File: config.mk
export PLATFORM = asap7
export DESIGN_NAME = boot_loader_ctrl_flat
export DESIGN_NICKNAME = d
export VERILOG_FILES = /design/src/rtl/boot_loader_ctrl_if.sv /design/src/rtl/boot_loader_ctrl.sv /design/src/flat_wrapper.sv
export SDC_FILE = /design/constraint.sdc
export NUM_CORES = 1
export LEC_CHECK = 0
export ABC_AREA = 1
export BUFFER_PORTS_ARGS = -buffer_cell BUFx2_ASAP7_75t_R
export CORE_ASPECT_RATIO = 1.2
export CORE_MARGIN = 1
export CORE_UTILIZATION = 25
export CORNER = BC
export CTS_CLUSTER_DIAMETER = 50
export DETAILED_ROUTE_END_ITERATION = 6
export PLACE_DENSITY = 0.53
export SETUP_SLACK_MARGIN = 20.0
export SYNTH_ARGS = -nofsm -noshare
export SYNTH_HDL_FRONTEND = slang
export SYNTH_SLANG_ARGS = --single-unit
File: constraint.sdc
# times in ps, capacitances in fF
create_clock -name clk -period 330 [get_ports clk]
set_clock_uncertainty 5 [all_clocks]
set_input_delay 66 -clock clk [delete_from_list [all_inputs] [get_ports clk]]
set_output_delay 66 -clock clk [all_outputs]
set_load 0.5 [all_outputs]
File: src/rtl/boot_loader_ctrl_if.sv
// rtl/boot_loader_ctrl_if.sv - byte-stream input and CRAM port-B write bus of the boot loader
interface boot_loader_ctrl_if #(
    parameter int ADDR_W = 14
) ();
    logic [7:0]        byte_in;
    logic              byte_valid;
    logic              byte_ready;
    logic              cram_we;
    logic [ADDR_W-1:0] cram_addr;
    logic [31:0]       cram_data;

    // master: serial link source and CRAM observer
    modport master (
        output byte_in,
        output byte_valid,
        input  byte_ready,
        input  cram_we,
        input  cram_addr,
        input  cram_data
    );

    // slave: the boot loader controller itself
    modport slave (
        input  byte_in,
        input  byte_valid,
        output byte_ready,
        output cram_we,
        output cram_addr,
        output cram_data
    );
endinterface

File: src/rtl/boot_loader_ctrl.sv
// rtl/boot_loader_ctrl.sv - loads a length-prefixed little-endian word image from a byte link into CRAM
module boot_loader_ctrl #(
    parameter int ADDR_W  = 14,
    parameter int TIMEOUT = 1000000
) (
    input  logic                clk,
    input  logic                rst_n,
    input  logic                start,
    boot_loader_ctrl_if.slave   bus,
    output logic                boot,
    output logic                done,
    output logic                err,
    output logic [ADDR_W:0]     word_cnt
);
    typedef enum logic [2:0] {
        S_IDLE,
        S_LEN,
        S_DATA,
        S_WRITE,
        S_DONE,
        S_ERR
    } state_t;

    localparam int               TO_W       = $clog2(TIMEOUT + 1);
    localparam logic [TO_W-1:0]  TO_LAST    = TO_W'(TIMEOUT - 1);
    localparam longint unsigned  CRAM_WORDS = 64'd1 << ADDR_W;

    state_t            state_q, state_d;
    logic [1:0]        idx_q, idx_d;
    logic [15:0]       len_q, len_d;
    logic [31:0]       shift_q, shift_d;
    logic [TO_W-1:0]   to_q, to_d;
    logic [ADDR_W:0]   cnt_q, cnt_d;
    logic [ADDR_W-1:0] addr_q, addr_d;
    logic [31:0]       data_q, data_d;

    logic              ready;
    logic              accept;
    logic [15:0]       len_full;
    logic [31:0]       word_full;
    logic [ADDR_W:0]   cnt_next;

    always_ff @(posedge clk or negedge rst_n) begin
        if (!rst_n) begin
            state_q <= S_IDLE;
            idx_q   <= '0;
            len_q   <= '0;
            shift_q <= '0;
            to_q    <= '0;
            cnt_q   <= '0;
            addr_q  <= '0;
            data_q  <= '0;
        end else begin
            state_q <= state_d;
            idx_q   <= idx_d;
            len_q   <= len_d;
            shift_q <= shift_d;
            to_q    <= to_d;
            cnt_q   <= cnt_d;
            addr_q  <= addr_d;
            data_q  <= data_d;
        end
    end

    always_comb begin
        state_d   = state_q;
        idx_d     = idx_q;
        len_d     = len_q;
        shift_d   = shift_q;
        to_d      = to_q;
        cnt_d     = cnt_q;
        addr_d    = addr_q;
        data_d    = data_q;

        ready     = (state_q == S_LEN) || (state_q == S_DATA);
        accept    = ready && bus.byte_valid;
        len_full  = {bus.byte_in, len_q[7:0]};
        // bytes enter at the top so the first byte of a word ends up in bits 7:0
        word_full = {bus.byte_in, shift_q[31:8]};
        cnt_next  = cnt_q + 1'b1;

        case (state_q)
            S_IDLE, S_DONE, S_ERR: begin
                if (start) begin
                    state_d = S_LEN;
                    cnt_d   = '0;
                    idx_d   = '0;
                    to_d    = '0;
                end
            end
            S_LEN: begin
                if (accept) begin
                    to_d = '0;
                    if (idx_q == 2'd0) begin
                        len_d[7:0] = bus.byte_in;
                        idx_d      = 2'd1;
                    end else begin
                        len_d = len_full;
                        idx_d = 2'd0;
                        if (len_full == 16'd0) begin
                            state_d = S_DONE;
                        end else if (64'(len_full) > CRAM_WORDS) begin
                            state_d = S_ERR;
                        end else begin
                            state_d = S_DATA;
                        end
                    end
                end else if (to_q == TO_LAST) begin
                    state_d = S_ERR;
                end else begin
                    to_d = to_q + 1'b1;
                end
            end
            S_DATA: begin
                if (accept) begin
                    to_d    = '0;
                    shift_d = word_full;
                    idx_d   = idx_q + 2'd1;
                    if (idx_q == 2'd3) begin
                        state_d = S_WRITE;
                        addr_d  = cnt_q[ADDR_W-1:0];
                        data_d  = word_full;
                    end
                end else if (to_q == TO_LAST) begin
                    state_d = S_ERR;
                end else begin
                    to_d = to_q + 1'b1;
                end
            end
            S_WRITE: begin
                cnt_d = cnt_next;
                if (32'(cnt_next) == 32'(len_q)) begin
                    state_d = S_DONE;
                end else begin
                    state_d = S_DATA;
                end
            end
            default: begin
                state_d = S_IDLE;
            end
        endcase
    end

    assign bus.byte_ready = ready;
    assign bus.cram_we    = (state_q == S_WRITE);
    assign bus.cram_addr  = addr_q;
    assign bus.cram_data  = data_q;
    // the core stays held in boot mode unless a load has completed cleanly
    assign boot           = (state_q != S_DONE);
    assign done           = (state_q == S_DONE);
    assign err            = (state_q == S_ERR);
    assign word_cnt       = cnt_q;
endmodule

File: src/flat_wrapper.sv
// flat-port wrapper written by rule: the top's interface ports become plain ports
module boot_loader_ctrl_flat 
#(
    parameter int ADDR_W  = 14,
    parameter int TIMEOUT = 1000000
)
  (clk, rst_n, start, boot, done, err, word_cnt, bus_byte_in, bus_byte_valid, bus_byte_ready, bus_cram_we, bus_cram_addr, bus_cram_data);
  boot_loader_ctrl_if #(.ADDR_W(ADDR_W)) bus_i ();
  input  logic clk;
  input  logic rst_n;
  input  logic start;
  output logic boot;
  output logic done;
  output logic err;
  output logic [ADDR_W:0] word_cnt;
  input wire logic [$bits(bus_i.byte_in)-1:0] bus_byte_in;
  input wire logic [$bits(bus_i.byte_valid)-1:0] bus_byte_valid;
  output wire logic [$bits(bus_i.byte_ready)-1:0] bus_byte_ready;
  output wire logic [$bits(bus_i.cram_we)-1:0] bus_cram_we;
  output wire logic [$bits(bus_i.cram_addr)-1:0] bus_cram_addr;
  output wire logic [$bits(bus_i.cram_data)-1:0] bus_cram_data;
  assign bus_i.byte_in = bus_byte_in;
  assign bus_i.byte_valid = bus_byte_valid;
  assign bus_byte_ready = bus_i.byte_ready;
  assign bus_cram_we = bus_i.cram_we;
  assign bus_cram_addr = bus_i.cram_addr;
  assign bus_cram_data = bus_i.cram_data;
  boot_loader_ctrl #(.ADDR_W(ADDR_W), .TIMEOUT(TIMEOUT)) u_core (.clk(clk), .rst_n(rst_n), .start(start), .bus(bus_i), .boot(boot), .done(done), .err(err), .word_cnt(word_cnt));
endmodule
==> impl_results.md, run 1 <==
* Total Wirelength at between 2000 and 2500 um
* Number of buffers created by CTS at 17
* CP max stage delay at between 60 and 70 ps
* Clk buf depth at 2
* RSZ-0062 raised after global routing: false
* Core Area at about 400 um^2
* Achievable Freq at ~3400 MHz
* Routability Congestion at ~0.53
* Htree depth at 4
* CTS tree: done
* Post-Syn Area at between 100 and 150 um^2
* Die ar. at between 400 and 500 um^2
* Die W at 20.5 um
* Die Y at ~24 um
* # IOs at 78
* Post-synth ARST share at 1.00
* Post-synthesis sequential area ratio at 0.465
* First-pass GRT wire length at roughly 3400 um
* Slew HR at 0.541
* Post-CTS setup buffer count at 0
* Critical Path AT at approximately 220 ps
* Number of remaining DRC errors at 0
* Slew @ Worst Pin at 147 ps
* Vias in the first global route at 6468
* Final setup vio count at 0
* Row count at between 80 and 90
* R2R cell count at 11
* Placed insts at 1110
* Pre-CTS WS at between 30 and 40 ps
* Latest clock arrival within the worst-skew pair at a little over 60 ps
* Setup ws final at ~34 ps
* HP Class: in -> async
* Critical Path RT at roughly 260 ps
* CP Capture Type: output port
* Root Driver: BUFx8
* Total number of vias at 6963
* Max cap viols at 0
* Critical path startpoint category: flip-flop
* HPWL Detailed at 1650 um
* Sink Count at 126
* Final Hold Fails at 0
* Fin crit share at 0.897
* DRT Pass-1 Iters at 2
* Synth Area per Inst at 0.134 um^2
* Flops & latches, synth at approximately 130
* Worst vdd ir at 6.55 mV
* Status: complete, no violations
* Min Tclk post-route at about 300 ps
* DR vias/cell at 6.10
* Share of layout cells above drive strength 1 at 0.189
* Commonest register cell after synthesis: DFFASRHQNx1
* CTS resizes at 0
* Initial Util at 0.254
* Pleak at just under 60 nW
* Clock-pin slew of the registers on the worst-case setup and hold paths at approximately 9.5 ps
* Crit Path Max Fanout at 19
* Post-layout net count at about 980
* Finished Layout Cells at 1142
* Cell variety after synth at 31
* Synth warn at 1
* GRT Total Usage at 0.0556
* Hold-fix buffers, CTS at 0
* Cells after Synth at approximately 770
* Initial detailed-routing violation count at ~140
* Largest net degree at the start of global routing at between 50 and 60
* Setup TNS Final at 0 ps
* Slowest cell on crit path: AND3x1
* Cell Pwr Density at between 20000 and 25000 mW/mm^2
* Congestion Overflow GR at 0
* Post-DR wirelength/cell at ~1.9 um
* Buffers on Ports at 77
* CP Cell Sequence: INVx2, AND3x1, BUFx2
* Final slew viol count at 0
* Post-route ant nets at 0
* Area added between synthesis and finish at 21.3%
* Diodes inserted at 0
* Critical path class: reg -> out
==> flip-flops by register name, indices dropped and copies added, names as in the netlist <==
| signal | flops |
|---|---|
| u_core.state_q | 3 |
| u_core.word_cnt | 15 |
| u_core.shift_q | 24 |
| u_core.idx_q | 2 |
| u_core.len_q | 16 |
| u_core.bus.cram_data | 32 |
| u_core.bus.cram_addr | 14 |
| u_core.to_q | 20 |
==> cell usage after synthesis, types with 9 or more instances <==
cell	n	area, um^2
XOR2x2	13	2.08
DFFASRHQNx1	126	47.8
OA21x2	14	1.43
INVx1	136	5.95
AOI21x1	19	2.22
NOR2x1	130	11.4
BUFx3	14	1.22
AND2x2	13	1.14
AND3x1	37	3.24
AO32x1	9	1.05
BUFx2	17	1.24
OAI21x1	23	2.68
AO21x1	104	9.10
NAND2x1	54	4.72
==> metal layers <==
layer / vias to the layer above / wire length, um / global-route usage / part of all wire
M3: 251 / 1120 / 0.114 / 0.51
M2: 3964 / 895 / 0.126 / 0.41
M1: 2685 / - / - / -
M4: 63 / 139 / 0.0185 / 0.063
M6: 0 / 0 / 0 / 0
M5: 0 / 50 / 0.0140 / 0.023
M7: - / 0 / 0 / 0
==> layout by cell type (no fill, tap or decap) <==
cell type / netlist / final
INVx1: 136 / 136
NOR2x1: 130 / 130
DFFASRHQNx1: 126 / 126
TIEHIx1: 1 / 126
AO21x1: 104 / 104
BUFx2: 17 / 77
NAND2x1: 54 / 53
AND3x1: 37 / 37
OAI21x1: 23 / 23
AOI21x1: 19 / 19
BUFx16f: 0 / 16
OA21x2: 14 / 14
AND2x2: 13 / 13
XOR2x2: 13 / 13
BUFx3: 14 / 12
AO32x1: 9 / 9
NOR3x1: 8 / 8
NAND3x1: 8 / 8
AO22x1: 6 / 6
XNOR2x2: 6 / 6
INVx2: 5 / 5
AND4x1: 4 / 4
NOR2x2: 4 / 4
INVx5: 0 / 4
BUFx6f: 2 / 4
NAND2x2: 2 / 3
INVx3: 1 / 3
BUFx8: 0 / 3
BUFx12: 0 / 3
OR4x1: 2 / 2
AND5x1: 2 / 2
OR5x1: 2 / 2
INVx4: 0 / 2
OR2x2: 1 / 1
OA22x2: 1 / 1
CKINVDCx5p33: 0 / 1
==> power by group <==
| group | internal [mW] | switching, mW | total, mW |
|---|---|---|---|
| Combinational | 0.428 | 0.565 | 0.993 |
| Sequential | 0.710 | 0.134 | 0.845 |
| Clock | 0.572 | 0.301 | 0.873 |
==> path summary, 6_finish.rpt <==
kind	from	end	slack [ps]
worst max-delay path	u_core.state_q[1]	bus_cram_we	34
worst min-delay path	rst_n	u_core.bus.cram_data[4]	20
worst max register to register	u_core.word_cnt[1]	u_core.state_q[1]	34
worst min register to register	u_core.state_q[0]	u_core.state_q[0]	40
max in group asynchronous	rst_n	u_core.shift_q[19]	207
min in group clk	bus_byte_in[3]	u_core.len_q[11]	20
==> area by class of cell <==
cell class	count	area, um^2
Clock inverter	9	1.05
Tap cell	162	4.72
Sequential cell	126	47.8
Fill cell	1889	279
Tie cell	126	5.51
Multi-Input combinational cell	462	45.6
Clock buffer	23	6.43
Inverter	142	6.31
Timing Repair Buffer	92	7.17
==> worst max-delay path, delay by kind of cell, from the launching register on <==
kind                   cells  cell delay [ps]
flip-flops                 1               53
AND/OR/NAND/NOR            1               63
buffers and inverters      2               45
==> cell families (layout without fill, tap and decap cells) <==
logic type / Yosys count / after routing / synth area share
buf+inv: 176 / 266 / 0.0909
xor+xnor: 19 / 19 / 0.0297
flops: 126 / 126 / 0.465
simple gates: 267 / 267 / 0.244
compound gates: 176 / 176 / 0.170
other cells: 1 / 126 / 0.000426
==> metrics by stage <==
stage / power (mW) / hold WS [ps] / util / instance area (um^2)
2_1_floorplan: 1.66 / 38.0 / - / 108
3_3_place_gp: 1.85 / 39.5 / 0.290 / 117
3_5_place_dp: 1.86 / 40.2 / 0.290 / 117
4_1_cts: 2.74 / 18.3 / 0.308 / 125
5_1_grt: 2.82 / 19.5 / 0.308 / 125
6_report: 2.71 / 19.6 / 0.308 / 125
Power figures use the tool's default switching activity.
==> inputs of run 2 (changes only) <==
--- a/config.mk
+++ b/config.mk
@@ -14,6 +14,7 @@
 export CTS_CLUSTER_DIAMETER = 50
 export DETAILED_ROUTE_END_ITERATION = 6
 export PLACE_DENSITY = 0.53
+export RECOVER_POWER = 25
 export SETUP_SLACK_MARGIN = 20.0
 export SYNTH_ARGS = -nofsm -noshare
 export SYNTH_HDL_FRONTEND = slang
==> run 2 against run 1 <==
Against the previous run:
- core utilization about the same
- global-route usage unchanged
- critical path depth unchanged
- final area about the same
- critical path type unchanged
- highest routed layer unchanged
==> impl_results.md, run 2 (same netlist as run 1, synthesis figures left out) <==
* Final Instance Area at 124 um^2 (about the same)
* Routability Congestion at 0.525 (unchanged)
* Critical Path RT at 259 ps (about the same)
* Total Wirelength at 2210 um (about the same)
* Post-route ant nets at 0 (unchanged)
* Latest clock arrival within the worst-skew pair at 61 ps (about the same)
* Most common cell after layout, fill and taps aside: INVx1
* Number of remaining DRC errors at 0 (unchanged)
* Post-layout net count at 979 (unchanged)
* Most frequent cells in the layout: INVx1 (136), NOR2x1 (130), DFFASRHQNx1 (126), TIEHIx1 (126), AO21x1 (104)
* Achievable Freq at 3380 MHz (unchanged)
* Core Area at 404 um^2 (unchanged)
* Fin crit share at 0.897 (unchanged)
* CP Capture Type: output port
* Max cap viols at 0 (unchanged)
* Critical path class: reg -> out
* Buffers on Ports at 77 (unchanged)
* First-pass GRT wire length at 3440 um (unchanged)
* Setup TNS Final at 0 ps (unchanged)
* Hold-fix buffers, CTS at 0 (unchanged)
* Clk buf depth at 2 (unchanged)
* Diodes inserted at 0 (unchanged)
* Final Hold Fails at 0 (unchanged)
* FF-to-FF End: u_core.state_q[1]
* # IOs at 78 (unchanged)
* Area added between synthesis and finish at 21.2% (about the same)
* Max reg flops at 32 (unchanged)
* DRT Pass-1 Iters at 2 (unchanged)
* Critical path startpoint category: flip-flop
* Worst hold path stage count at 2
* Congestion Overflow GR at 0 (unchanged)
* Vias in the first global route at 6468 (unchanged)
* Final setup vio count at 0 (unchanged)
* CP endpoint: bus_cram_we
* Slew HR at 0.378 (-0.163)
* HP Class: in -> reg
* DR vias/cell at 6.10 (about the same)
* CP startpoint: u_core.state_q[1]
* Row count at 81 (unchanged)
* Filler cell count in the final layout at 1892 (+0.16%)
* Initial Util at 0.254 (unchanged)
* Largest net degree at the start of global routing at 58 (unchanged)
* Number of buffers created by CTS at 17 (unchanged)
* Initial detailed-routing violation count at 136 (unchanged)
* Total number of vias at 6966 (+0.043%)
* CTS tree: done
* HPWL Detailed at 1650 um (unchanged)
* Finished Layout Cells at 1142 (unchanged)
* Placed cell area at 117 um^2 (unchanged)
* Slew @ Worst Pin at 199 ps (+52.1 ps)
* Crit Path Max Fanout at 19 (unchanged)
* Placed insts at 1110 (unchanged)
* Post-CTS setup buffer count at 0 (unchanged)
* Status: complete, no violations
* Pleak at 59.2 nW (-0.18%)
* Final slew viol count at 0 (unchanged)
* GRT Total Usage at 0.0556 (unchanged)
* R2R Setup Slk at 34 ps (about the same)
* Die ar. at 496 um^2 (unchanged)
* Share of layout cells above drive strength 1 at 0.189 (unchanged)
* Worst vdd ir at 6.55 mV (about the same)
* Cell Pwr Density at 21800 mW/mm^2 (about the same)
* Die W at 20.5 um (unchanged)
* Clock-pin slew of the registers on the worst-case setup and hold paths at 9 ps (about the same)
* CTS resizes at 0 (unchanged)
* Reg2reg start: u_core.word_cnt[1]
* Critical Path AT at 225 ps (about the same)
* RSZ-0062 raised after global routing: false
* Post-DR wirelength/cell at 1.93 um (about the same)
* Sink Count at 126 (unchanged)
* Min Tclk post-route at 296 ps (unchanged)
* Die Y at 24.2 um (unchanged)
* Htree depth at 4 (unchanged)
* Root Driver: BUFx8
* R2R cell count at 11 (unchanged)
run 2: cell types whose count changed in the layout (fill, tap and decap cells not counted):
cell,change
BUFx2,+2
BUFx3,-1
BUFx6f,-1
run 2: area by class of cell:
type / instances / area [um^2] / share of cell area
flip-flops and latches: 126 / 47.8 / 0.384
multi-input cells: 462 / 45.6 / 0.366
repair buffers: 92 / 7.09 / 0.0569
clock buffers: 23 / 6.43 / 0.0517
inverters: 142 / 6.31 / 0.0507
tie cells: 126 / 5.51 / 0.0443
well taps: 162 / 4.72 / 0.0380
clock inverters: 9 / 1.05 / 0.00843
run 2: how the worst min path moves through the flow:
stage / startpoint / endpoint
6_report: bus_byte_in[3] / u_core.len_q[11]
3_3_place_gp: u_core.state_q[0] / u_core.state_q[0]
5_1_grt: bus_byte_in[0] / u_core.len_q[8]
4_1_cts: bus_byte_in[3] / u_core.len_q[11]
3_5_place_dp: u_core.state_q[0] / u_core.state_q[0]
2_1_floorplan: u_core.state_q[0] / u_core.state_q[0]
run 2: worst max-delay path, cell delays in order, from the launching register on:
cell,delay (ps)
DFFASRHQNx1,53
INVx2,18
AND3x1,63
BUFx2,27
run 2: report_power, final:
| part | total, mW | switching (mW) | internal, mW |
|---|---|---|---|
| sequential | 0.845 | 0.134 | 0.711 |
| combinational | 0.992 | 0.565 | 0.428 |
| clock | 0.873 | 0.301 | 0.572 |
| total | 2.71 | 1.00 | 1.71 |
run 2: layer usage:
metal	vias up	wire length, um	global-route usage
M1	2685	-	-
M2	3965	895	0.126
M3	253	1120	0.114
M4	63	139	0.0185
M5	0	50	0.0140
M6	0	0	0
M7	-	0	0
run 2: per-stage QoR:
stage | worst slack (ps) | hold WS, ps | utilization | power (mW)
floorplan | 85.0 | 38.0 | - | 1.66
global placement | 44.3 | 39.5 | 0.290 | 1.85
detailed placement | 38.5 | 40.2 | 0.290 | 1.86
CTS | 31.5 | 18.3 | 0.308 | 2.74
global route | 23.5 | 19.5 | 0.308 | 2.82
finish | 34.1 | 20.4 | 0.308 | 2.71
==> inputs of run 3 (changes only) <==
--- a/config.mk
+++ b/config.mk
@@ -15,7 +15,7 @@
 export DETAILED_ROUTE_END_ITERATION = 6
 export PLACE_DENSITY = 0.53
 export RECOVER_POWER = 25
-export SETUP_SLACK_MARGIN = 20.0
+export SETUP_SLACK_MARGIN = 40.0
 export SYNTH_ARGS = -nofsm -noshare
 export SYNTH_HDL_FRONTEND = slang
 export SYNTH_SLANG_ARGS = --single-unit
==> run 3 against run 2 <==
Against the previous run:
- combinational power grew 0.4%
- worst hold slack lost 0.20 ps
- routed wire length grew 0.18%
- sequential share of layout area shrank 0.25 points
- via count grew 0.23%
- clock-buffer cell count is the same
- non-clock buffer count grew 9
- sequential power is essentially flat
- register-to-register slack gained 17 ps
- final cell count grew 0.79%
==> impl_results.md, run 3 (same netlist as run 1, synthesis figures left out) <==
* Status: complete, no violations
* RSZ-0062 raised after global routing: false
* Row count at 81 (unchanged)
* Clock-pin slew of the registers on the worst-case setup and hold paths at 10 ps (about the same)
* Reg2reg start: u_core.state_q[1]
* Die ar. at 496 um^2 (unchanged)
* HPWL Detailed at 1650 um (unchanged)
* DR vias/cell at 6.07 (-0.55%)
* Vias in the first global route at 6482 (+0.22%)
* Most frequent cells in the layout: INVx1 (136), NOR2x1 (130), DFFASRHQNx1 (126), TIEHIx1 (126), AO21x1 (104)
* Critical path class: reg -> out
* Hold-fix buffers, CTS at 0 (unchanged)
* Root Driver: BUFx8
* Setup TNS Final at 0 ps (unchanged)
* Htree depth at 4 (unchanged)
* Worst vdd ir at 6.55 mV (about the same)
* Latest clock arrival within the worst-skew pair at 62 ps (about the same)
* Routed wl M4 at 142 um (+2.2%)
* Diodes inserted at 0 (unchanged)
* Post-DR wirelength/cell at 1.92 um (-0.60%)
* Slew HR at 0.378 (+0.000499)
* Initial Util at 0.254 (unchanged)
* Routability Congestion at 0.525 (unchanged)
* Min Hold Slack at 20.2 ps (-0.204 ps)
* Max cap viols at 0 (unchanged)
* Post-route ant nets at 0 (unchanged)
* Total number of vias at 6982 (+0.23%)
* Number of remaining DRC errors at 0 (unchanged)
* Clk buf depth at 2 (unchanged)
* Die W at 20.5 um (unchanged)
* Total Wirelength at 2210 um (+0.18%)
* Pleak at 60.6 nW (+2.4%)
* Initial detailed-routing violation count at 128 (-5.9%)
* Fin crit share at 0.845 (-0.0519)
* M2 Routed Length at 894 um (-0.11%)
* CP Capture Type: output port
* Final setup vio count at 0 (unchanged)
* Final slew viol count at 0 (unchanged)
* DRT Pass-1 Iters at 3 (+1)
* Slew @ Worst Pin at 199 ps (-0.160 ps)
* Finished Layout Cells at 1151 (+0.79%)
* Largest net degree at the start of global routing at 58 (unchanged)
* GRT Total Usage at 0.0557 (about the same)
* Hold Startpoint: bus_byte_in[0]
* Crit Path Max Fanout at 5 (-14)
* Total power draw at 2.71 mW (about the same)
* Final Hold Fails at 0 (unchanged)
* Number of buffers created by CTS at 17 (unchanged)
* M3 wire length at 1120 um (+0.27%)
* Min Tclk post-route at 279 ps (-17.1 ps)
* Filler cell count in the final layout at 1893 (+0.053%)
* CTS tree: done
* CP startpoint: u_core.state_q[1]
* Critical Path RT at 259 ps (about the same)
* Area added between synthesis and finish at 22.0%
* Max reg flops at 32 (unchanged)
* Sink Count at 126 (unchanged)
* Most common cell after layout, fill and taps aside: INVx1
* Cell Pwr Density at 21600 mW/mm^2 (-0.60%)
* Core Area at 404 um^2 (unchanged)
* # IOs at 78 (unchanged)
* Congestion Overflow GR at 0 (unchanged)
* Die Y at 24.2 um (unchanged)
* Buffers on Ports at 77 (unchanged)
* Placed insts at 1110 (unchanged)
* HP Class: in -> reg
* Critical Path AT at 208 ps (-17 ps)
* Critical path startpoint category: flip-flop
* Achievable Freq at 3590 MHz (+6.1%)
* Share of layout cells above drive strength 1 at 0.197 (+0.00839)
* First-pass GRT wire length at 3440 um (about the same)
* Post-layout net count at 988 (+0.92%)
## run 3: cell types whose count changed in the layout (fill, tap and decap cells not counted), sizes merged
cell / delta
BUF: +9
## run 3: through the flow
step / util / area (um^2) / setup WS, ps
after floorplan: - / 108 / 85.0
after global placement: 0.290 / 117 / 44.3
after detailed placement: 0.290 / 117 / 38.5
after CTS: 0.309 / 125 / 49.7
after global routing: 0.310 / 125 / 40.3
final: 0.310 / 125 / 51.2
## run 3: layout make-up
cell class | count | area, um^2 | area share
Multi-Input combinational cell | 462 | 45.6 | 0.364
Clock buffer | 23 | 6.43 | 0.0513
Clock inverter | 9 | 1.05 | 0.00838
Sequential cell | 126 | 47.8 | 0.381
Timing Repair Buffer | 101 | 7.87 | 0.0628
Tie cell | 126 | 5.51 | 0.0440
Inverter | 142 | 6.33 | 0.0505
Tap cell | 162 | 4.72 | 0.0377
## run 3: timing repair
| action | CTS | global route |
|---|---|---|
| endpoints found under the setup margin | 2 | 6 |
| pin swaps | 0 | 1 |
| gates resized for setup | 1 | 1 |
| setup buffers | 1 | 8 |
## run 3: worst paths after layout
check / cells past startpoint / slack (ps) / end
worst max-delay path: 5 / 51 / bus_byte_ready
worst min-delay path: 2 / 20 / u_core.len_q[8]
worst max register to register: 10 / 52 / u_core.to_q[12]
worst min register to register: 1 / 40 / u_core.state_q[0]
max in group asynchronous: 2 / 166 / u_core.to_q[8]
min in group asynchronous: 1 / 38 / u_core.bus.cram_data[4]
## run 3: critical path, cell delays in order, from the launching register on
cell and delay (ps):
DFFASRHQNx1 53, INVx2 18, AND3x1 24, NOR2x1 19
INVx2 14, BUFx2 16
## run 3: report_power, final
group | internal (mW) | switching [mW] | total (mW)
registers | 0.711 | 0.132 | 0.843
logic | 0.429 | 0.567 | 0.996
clock network | 0.572 | 0.300 | 0.872
total | 1.71 | 1.00 | 2.71
## run 3: layer usage
metal / GRT usage / up-vias / share of wire
M1: - / 2703 / -
M2: 0.125 / 3947 / 0.40
M3: 0.114 / 271 / 0.51
M4: 0.0185 / 61 / 0.064
M5: 0.0140 / 0 / 0.023
M6: 0 / 0 / 0
M7: 0 / - / 0
